File: src/rtl/rfifo_fwft_out.sv
// rfifo_fwft_out: read-side output stage of the asynchronous FIFO.
// Issues read increments from registered state only, captures the word the
// FIFO memory presents, and holds up to two words in a first-word-fall-through
// buffer feeding a valid/ready stream.
// Optional build macro RFIFO_RD_CNT_EN adds a 16-bit wrapping pop counter rd_cnt.
module rfifo_fwft_out #(
  parameter int DATA_WIDTH = 8
) (
  input  logic                  rclk,
  input  logic                  rrst,
  input  logic                  rempty,
  input  logic [DATA_WIDTH-1:0] rdata,
  output logic                  rinc,
  output logic                  dout_valid,
  input  logic                  dout_ready,
  output logic [DATA_WIDTH-1:0] dout,
  output logic [1:0]            occ
`ifdef RFIFO_RD_CNT_EN
  ,
  output logic [15:0]           rd_cnt
`endif
);

  // Buffer occupancy doubles as the state encoding.
  typedef enum logic [1:0] {
    EMPTY = 2'd0,
    ONE   = 2'd1,
    TWO   = 2'd2
  } state_t;

  state_t                state;
  state_t                state_next;
  logic [DATA_WIDTH-1:0] head;
  logic [DATA_WIDTH-1:0] head_next;
  logic [DATA_WIDTH-1:0] skid;
  logic [DATA_WIDTH-1:0] skid_next;
  logic                  push;
  logic                  pop;

  // Read request depends only on registered empty flag, occupancy and reset,
  // so the consumer's ready never reaches rinc combinationally.
  always_comb begin
    rinc       = !rempty && (state != TWO) && !rrst;
    push       = rinc;
    dout_valid = (state != EMPTY);
    pop        = dout_valid && dout_ready;
    dout       = head;
    occ        = state;
  end

  // Next-state and data-path selection for the two-entry buffer.
  always_comb begin
    state_next = state;
    head_next  = head;
    skid_next  = skid;
    case (state)
      EMPTY: begin
        if (push) begin
          state_next = ONE;
          head_next  = rdata;
        end
      end
      ONE: begin
        if (push && pop) begin
          head_next = rdata;
        end else if (push) begin
          state_next = TWO;
          skid_next  = rdata;
        end else if (pop) begin
          state_next = EMPTY;
        end
      end
      TWO: begin
        if (pop) begin
          state_next = ONE;
          head_next  = skid;
        end
      end
      default: begin
        state_next = EMPTY;
      end
    endcase
  end

  // State and data registers; reset discards every buffered word.
  always_ff @(posedge rclk) begin
    if (rrst) begin
      state <= EMPTY;
      head  <= '0;
      skid  <= '0;
    end else begin
      state <= state_next;
      head  <= head_next;
      skid  <= skid_next;
    end
  end

`ifdef RFIFO_RD_CNT_EN
  // Free-running count of words handed to the consumer, wrapping at 16 bits.
  always_ff @(posedge rclk) begin
    if (rrst) begin
      rd_cnt <= 16'd0;
    end else if (pop) begin
      rd_cnt <= rd_cnt + 16'd1;
    end
  end
`endif

endmodule

File: config.mk
export PLATFORM = ihp-sg13g2
export DESIGN_NAME = rfifo_fwft_out
export DESIGN_NICKNAME = d
export VERILOG_FILES = /design/src/rtl/rfifo_fwft_out.sv
export SDC_FILE = /design/constraint.sdc
export NUM_CORES = 1
export LEC_CHECK = 0
export BUFFER_PORTS_ARGS = -buffer_cell sg13g2_buf_4
export CORE_AREA = 22 22 85 88
export DETAILED_ROUTE_END_ITERATION = 16
export DIE_AREA = 0 0 107 110
export GPL_TIMING_DRIVEN = 0
export PLACE_DENSITY = 0.75
export SKIP_CTS_REPAIR_TIMING = 1
export SYNTH_ARGS = -nofsm -noshare
export SYNTH_HDL_FRONTEND = slang
export SYNTH_SLANG_ARGS = --single-unit
File: constraint.sdc
create_clock -name rclk -period 1.74 [get_ports rclk]
set_input_delay 0.087 -clock rclk [delete_from_list [all_inputs] [get_ports rclk]]
set_output_delay 0.087 -clock rclk [all_outputs]
set_load 0.005 [all_outputs]
==> run metrics, run 1 <==
Final nets 177; combined area of the multi-input logic cells 833 um^2; Final Hold Viols 0; RSZ-0062 raised after global routing false; Synth top area share 0.462; GRT Metal3 Usage 0.0650; max-cap viol count 0; Synth Area per Inst 17.0 um^2; Cells after Synth 112; reg2reg setup slack 0.49 ns; crit start category flop; antenna violations before repair 0; Clock Skews 0.0115 ns; Worst Hold Class in2reg; Total GRT Usage 0.0432; DP Wirelength 2.64 mm; Clock Latency Late Sink 0.19 ns; vias in the first global route 917; clock sink count 18; GR peak layer Metal2; per-cell routed wire length 20.4 um; TAP cells 0; period utilization 0.737; filler instances 229; Distinct cells, synth 24; hold endpoint occ[1]; detail-routed via count per cell 5.20; die area 0.0118 mm^2; most frequent cells in the layout buf_4, nand2b_1, dfrbpq_1, tiehi, a21oi_1; WHS Path Cells 2; GRT Residual Overflow 0; leakage 113 nW; Max FO, Critical Path 8; core area 0.00404 mm^2; Synth area leaders dfrbpq_1, nand2b_1, a21oi_1; Synth warnings 1; IR drop worst, VDD 1.56 mV; root buffer cell buf_2; clock slew at reported path FFs 0.05 ns; hold_sp dout_ready; FMAX 0.780 GHz; first-pass GRT wire length 5.36 mm; setup ws final 0.458 ns; FF+latch area 882 um^2; share of cells above drive strength 1 0.255; setup_tns 0 ns; Cell Pwr Density 348 mW/mm^2; number of diodes 0; pins over their slew limit 0; deepest clock path buffer count 2; antenna-violating nets left 0; Synth-to-Final Area Change 29.2%; run status finished, final reports clean; leading area contributor after synthesis dfrbpq_1; CTS tree built; initial DRC count 33; largest net degree at the start of global routing 9; Seq/Total Area, Yosys 0.462; CTS buffer count 5; most common cell after layout, fill and taps aside buf_4; FF+latch count, synth 18; simple-gate share of the synthesized area 0.257; worst reg-to-reg path cell count 8; max-fanout violation count 0; iteration count of the initial detailed-routing pass 4; initial core utilization 0.472; Reg-to-Reg Start occ[1]; DRC Markers 0; Rel. slew slack 0.854; FP Rows 17; min Tclk post-route 1.28 ns; worst flop-to-flop path endpoint dout[0]; WS Path Type reg2out; Die Wd 107 um; largest family of logic cells by synthesized area simple AND/OR/NAND/NOR gates; Die H 110 um; hold slack 0.0558 ns; drt total wl 3.36 mm; crit path capture type output pin; synthesized cell area 0.00191 mm^2; Metal4 usage 0; Post-Place Setup Slack 0.502 ns; final setup violation count 0; GR Util Metal2 0.113; H-tree depth 2; worst slew pin tran 0.367 ns; xor/xnor share of the synthesized area 0; PortBufs 23; Worst Path Required 1.65 ns; post-synthesis mux area share 0.0865; Top Ports 24; post-synthesis compound-gate area fraction 0.0932; Placer Congestion 0.473; via count 858; Critical Path AT 1.19 ns
Yosys cell counts:
cell and instances:
dfrbpq_1 18, nor2_1 9, nand2b_1 20, mux2_1 8, nor4_2 1, a21oi_1 16
mux2_2 1, nor2b_2 1, or4_2 1, buf_1 1, nand3b_1 1, o21ai_1 2
nor3_1 9, buf_4 3, and2_1 1, buf_16 1, buf_2 1, inv_1 2
or2_2 1, nand2_1 9, and3_1 1, buf_8 3, tiehi 1, a21oi_2 1
cell families (layout without fill, tap and decap cells):
logic type	count (synthesis)	count (layout)
flip-flops	18	18
AO/OA/AOI/OAI	19	19
multiplexers	9	9
AND/OR/NAND/NOR	54	54
other	1	18
buffers and inverters	11	47
where the power goes:
| part | switching, mW | internal, mW | total [mW] |
|---|---|---|---|
| sequential | 0.00731 | 0.580 | 0.587 |
| clock | 0.0951 | 0.0607 | 0.156 |
| combinational | 0.0454 | 0.0694 | 0.115 |
layer usage:
layer	vias up	wire length (um)	part of all wire
Metal1	477	-	-
Metal2	375	1900	0.56
Metal3	6	1400	0.42
Metal4	0	66	0.020
Metal5	-	0	0
worst max path at each step:
stage / end / slack (ns) / startpoint
floorplan: skid[5] / 0.85 / occ[0]
global placement: skid[6] / 0.78 / occ[0]
detailed placement: dout[0] / 0.50 / occ[1]
CTS: rinc / 0.44 / occ[1]
global route: rinc / 0.32 / occ[1]
finish: rinc / 0.46 / occ[1]
final cells by class:
class | instances | area share
sequential | 18 | 0.358
multi-input combinational | 82 | 0.338
timing repair buffer | 29 | 0.153
buffer | 9 | 0.0714
tie | 18 | 0.0530
clock buffer | 5 | 0.0184
clock inverter | 2 | 0.00442
inverter | 2 | 0.00442
through the flow:
step                      cell area [um^2]   util  total power [mW]  instances
after global placement                2370  0.586             0.708        152
after CTS                             2470  0.610             0.866        165
final                                 2470  0.610             0.858        165
after global routing                  2470  0.610             0.890        165
after floorplan                       2030      -             0.658        129
after detailed placement              2410  0.596             0.712        158
critical path, stage by stage (launching register included):
cell and delay [ns]:
dfrbpq_1 0.20, buf_8 0.08, buf_1 0.13, nand2b_1 0.07, buf_4 0.11, buf_1 0.20, and2_1 0.14, buf_4 0.09
registers in the layout, indices dropped and copies added (netlist names):
| name | flops |
|---|---|
| dout | 8 |
| skid | 8 |
| occ | 2 |
(Power assumes the default switching activity.)
==> run 2, diff against run 1 <==
==> constraint.sdc (replaced) <==
create_clock -name rclk -period 1.3 [get_ports rclk]
set_input_delay 0.065 -clock rclk [delete_from_list [all_inputs] [get_ports rclk]]
set_output_delay 0.065 -clock rclk [all_outputs]
set_load 0.005 [all_outputs]
==> run 2 against run 1 <==
  * Sequential share of layout area barely moved
  * Hold slack got worse by 0.023 ns
  * Utilization rose by 0.13 points
  * Die area did not move
  * Total power rose by 34%
  * Count of clock-buffer cells in the layout did not move
  * Critical path depth did not move
  * Sequential power rose by 34%
  * Combinational power rose by 34%
  * Register-to-register slack got worse by 0.34 ns
  * Critical endpoint is now skid[2]
  * Largest power group unchanged
  * Highest routed layer unchanged
==> run metrics, run 2 (synthesis gave the netlist of run 1 again) <==
hold slack 0.0328 ns (-0.0230 ns); Final Hold Viols 0 (unchanged); Worst Hold Class in2reg; crit path capture type flop; IR drop worst, VDD 2.09 mV (+35%); per-cell routed wire length 20.4 um (unchanged); Clock Latency Late Sink 0.19 ns (about the same); H-tree depth 2 (unchanged); initial DRC count 44 (+33%); vias in the first global route 917 (unchanged); via count 853 (-0.58%); setup ws final 0.148 ns (-0.310 ns); final setup violation count 0 (unchanged); Die Wd 107 um (unchanged); detail-routed via count per cell 5.17 (-0.58%); Finished Layout Cells 165 (unchanged); dpl cells 158 (unchanged); Overall Power 1.15 mW (+34%); clock sink count 18 (unchanged); Die H 110 um (unchanged); share of cells above drive strength 1 0.273 (+0.0182); Rel. slew slack 0.854 (about the same); min Tclk post-route 1.15 ns; FMAX 0.868 GHz; TAP cells 0 (unchanged); iteration count of the initial detailed-routing pass 3 (-1); post-layout util 0.612 (+0.00135); GRT Residual Overflow 0 (unchanged); most frequent cells in the layout buf_4, nand2b_1, tiehi; Post-Place Setup Slack 0.0621 ns (-0.440 ns); WS Path Type reg2reg; Cell Pwr Density 465 mW/mm^2 (+34%); FP Rows 17 (unchanged); crit start category flop; largest net degree at the start of global routing 9 (unchanged); period utilization 0.886; Top Ports 24 (unchanged); DRC Markers 0 (unchanged); setup_tns 0 ns (unchanged); Placer Congestion 0.473 (unchanged); worst slew pin tran 0.367 ns (-0.000115 ns); Final nets 177 (unchanged); Total GRT Usage 0.0432 (unchanged); Synth-to-Final Area Change 29.5%; fin area 0.00247 mm^2 (+0.22%); Max FO, Critical Path 8 (unchanged); run status finished, final reports clean; leakage 113 nW (-0.16%); antenna-violating nets left 0 (unchanged); PortBufs 23 (unchanged); initial core utilization 0.472 (unchanged); placed inst area 0.00241 mm^2 (unchanged); root buffer cell buf_2; Critical Path AT 1.22 ns (+0.03 ns); max-cap viol count 0 (unchanged); RSZ-0062 raised after global routing false; first-pass GRT wire length 5.36 mm (unchanged); deepest clock path buffer count 2 (unchanged); Clock Skews 0.0113 ns (-0.000188 ns); DP Wirelength 2.64 mm (unchanged); clock slew at reported path FFs 0.07 ns (+0.02 ns); drt total wl 3.36 mm (unchanged); CTS buffer count 5 (unchanged); Worst Path Required 1.36 ns (-0.29 ns); most common cell after layout, fill and taps aside buf_4; die area 0.0118 mm^2 (unchanged); antenna violations before repair 0 (unchanged); core area 0.00404 mm^2 (unchanged); pins over their slew limit 0 (unchanged); number of diodes 0 (unchanged); max-fanout violation count 0 (unchanged); CTS tree built
[run 2: layout make-up]
cell class	instances	area, um^2
tie cells	18	131
clock buffers	5	45.4
flip-flops and latches	18	884
inverters	2	10.9
plain buffers	9	176
clock inverters	2	10.9
repair buffers	29	381
multi-input cells	82	833
fillers	228	1570
[run 2: layer usage]
metal	track usage	vias up	wire length, um
Metal4	0	0	37
Metal1	-	476	-
Metal2	0.113	371	1930
Metal5	0	-	0
Metal3	0.0650	6	1390
[run 2: worst max-delay path: stages, from the launching register on]
cell and delay (ns):
dfrbpq_2 0.23, nor2b_2 0.15, and3_1 0.16, buf_8 0.09, buf_16 0.07, buf_1 0.15
nand2_1 0.09, a21oi_1 0.08
[run 2: power breakdown]
group / switching, mW / total, mW / internal (mW)
Combinational: 0.0606 / 0.154 / 0.0933
Sequential: 0.00984 / 0.787 / 0.777
Clock: 0.128 / 0.209 / 0.0813
Total: 0.198 / 1.15 / 0.951
[run 2: path summary, 6_finish.rpt]
| path | start | end | slack [ns] | depth (start not counted) |
|---|---|---|---|---|
| setup / recovery | occ[0] | skid[2] | 0.15 | 7 |
| hold / removal | dout_ready | occ[1] | 0.03 | 2 |
| setup reg to reg | occ[0] | skid[2] | 0.15 | 7 |
| hold reg to reg | skid[7] | skid[7] | 0.31 | 2 |
==> run 3, diff against run 2 <==
--- a/config.mk
+++ b/config.mk
@@ -6,11 +6,12 @@
 export NUM_CORES = 1
 export LEC_CHECK = 0
 export BUFFER_PORTS_ARGS = -buffer_cell sg13g2_buf_4
-export CORE_AREA = 22 22 85 88
+export CORE_AREA = 25 25 88 91
 export DETAILED_ROUTE_END_ITERATION = 16
-export DIE_AREA = 0 0 107 110
+export DIE_AREA = 0 0 113 116
 export GPL_TIMING_DRIVEN = 0
 export PLACE_DENSITY = 0.75
+export SETUP_SLACK_MARGIN = 0.4
 export SKIP_CTS_REPAIR_TIMING = 1
 export SYNTH_ARGS = -nofsm -noshare
 export SYNTH_HDL_FRONTEND = slang
==> run 3 against run 2 <==
  * Routed wire length grew 22%
  * Utilization up 12 points
  * Critical path depth increased by 1
  * Sequential cell count unchanged
  * Non-clock buffer count increased by 10
  * Global-route usage down 0.36 points
  * Maximum frequency is 15% higher
  * Hold slack gained 0.0060 ns
  * Final cell count rose by 6.1%
  * Critical endpoint is now dout[3]
  * Largest cell class is now multi-input gates
==> run metrics, run 3 (synthesis gave the netlist of run 1 again) <==
run status finished, final reports clean; Final nets 187 (+5.6%); Reg-to-Reg Start occ[1]; die area 0.0131 mm^2 (+11%); hold endpoint skid[2]; clock slew at reported path FFs 0.06 ns (about the same); per-cell routed wire length 23.5 um (+15%); TAP cells 0 (unchanged); WS Path Type reg2reg; Rel. slew slack 0.907 (+0.0534); IR drop worst, VDD 2.67 mV (+28%); GRT Residual Overflow 0 (unchanged); root buffer cell buf_2; number of diodes 0 (unchanged); largest net degree at the start of global routing 9 (unchanged); hold_sp rdata[2]; Final Hold Viols 0 (unchanged); FMAX 0.995 GHz (+15%); iteration count of the initial detailed-routing pass 4 (+1); Worst Path Required 1.36 ns (about the same); Synth-to-Final Area Change 52.9%; crit start category flop; WHS Path Cells 3 (+1); Placer Congestion 0.490 (+3.6%); core area 0.00401 mm^2 (-0.76%); clock sink count 18 (unchanged); post-layout util 0.728 (+0.116); period utilization 0.773 (-0.113); deepest clock path buffer count 2 (unchanged); Clock Skews 0.00843 ns (-0.00291 ns); CTS buffer count 5 (unchanged); initial core utilization 0.476 (+0.00363); DP Wirelength 2.75 mm (+4.1%); Critical Path AT 1.07 ns (-0.15 ns); share of cells above drive strength 1 0.469 (+0.196); leakage 99.8 nW (-12%); Top Ports 24 (unchanged); Max FO, Critical Path 8 (unchanged); via count 921 (+8.0%); CTS tree built; antenna-violating nets left 0 (unchanged); final setup violation count 0 (unchanged); first-pass GRT wire length 5.61 mm (+4.5%); Cell Pwr Density 410 mW/mm^2 (-12%); reg2reg setup slack 0.29 ns (+0.15 ns); PortBufs 23 (unchanged); detail-routed via count per cell 5.26 (+1.8%); worst slew pin tran 0.233 ns (-0.134 ns); Die H 116 um (+5.5%); Clock Latency Late Sink 0.19 ns (about the same); drt total wl 4.12 mm (+22%); most common cell after layout, fill and taps aside buf_4; DRC Markers 0 (unchanged); worst flop-to-flop path endpoint dout[3]; RSZ-0062 raised after global routing true; Total GRT Usage 0.0396 (-0.00361); initial DRC count 141 (+220%); max-cap viol count 0 (unchanged); Worst Hold Class in2reg; min Tclk post-route 1.01 ns (-0.147 ns); worst reg-to-reg path cell count 8 (+1); max-fanout violation count 0 (unchanged); vias in the first global route 925 (+0.87%); most frequent cells in the layout buf_4, nand2b_1, tiehi; crit path capture type flop; Die Wd 113 um (+5.6%); setup_tns 0 ns (unchanged); H-tree depth 2 (unchanged); pins over their slew limit 0 (unchanged); FP Rows 17 (unchanged); antenna violations before repair 0 (unchanged)
## run 3: critical path, cell delays in order, from the launching register on
cell and delay [ns]:
dfrbpq_2 0.20, buf_8 0.07, buf_16 0.07, nand2b_1 0.09
buf_8 0.10, buf_16 0.08, mux2_1 0.14, a21oi_2 0.04
nor3_2 0.09
## run 3: cell type report
type / count / area, um^2
Buffer: 9 / 200
Clock buffer: 5 / 45.4
Clock inverter: 2 / 10.9
Fill cell: 168 / 1090
Inverter: 2 / 10.9
Multi-Input combinational cell: 82 / 992
Sequential cell: 18 / 885
Tie cell: 18 / 131
Timing Repair Buffer: 39 / 642
## run 3: worst max path at each step
| stage | startpoint | slack [ns] | end | depth (start not counted) |
|---|---|---|---|---|
| 3_5_place_dp | occ[1] | 0.05 | dout[3] | 8 |
| 2_1_floorplan | occ[0] | 0.41 | skid[5] | 6 |
| 4_1_cts | occ[1] | 0.02 | rinc | 7 |
| 6_report | occ[1] | 0.29 | dout[3] | 8 |
| 5_1_grt | occ[1] | 0.23 | rinc | 7 |
| 3_3_place_gp | occ[0] | 0.33 | skid[6] | 6 |
## run 3: power breakdown
group          total (mW)  switching [mW]  internal [mW]
Clock               0.205           0.123         0.0811
Sequential          0.788          0.0100          0.778
Combinational       0.203          0.0827          0.120
Total                1.20           0.216          0.979
## run 3: per-stage QoR
stage	power (mW)	area [um^2]	setup slack (ns)	hold WS, ns	cells
3_3_place_gp	0.948	2370	0.325	0.219	152
5_1_grt	1.25	2920	0.230	0.0141	175
2_1_floorplan	0.880	2030	0.408	0.123	129
3_5_place_dp	0.954	2410	0.0481	0.223	158
6_report	1.20	2920	0.295	0.0388	175
4_1_cts	1.15	2470	0.0249	0.0167	165
## run 3: layer usage
metal	vias to the layer above	wire length, um	GRT usage
Metal4	0	144	0
Metal2	405	2370	0.105
Metal3	17	1610	0.0580
Metal5	-	0	0
Metal1	499	-	-
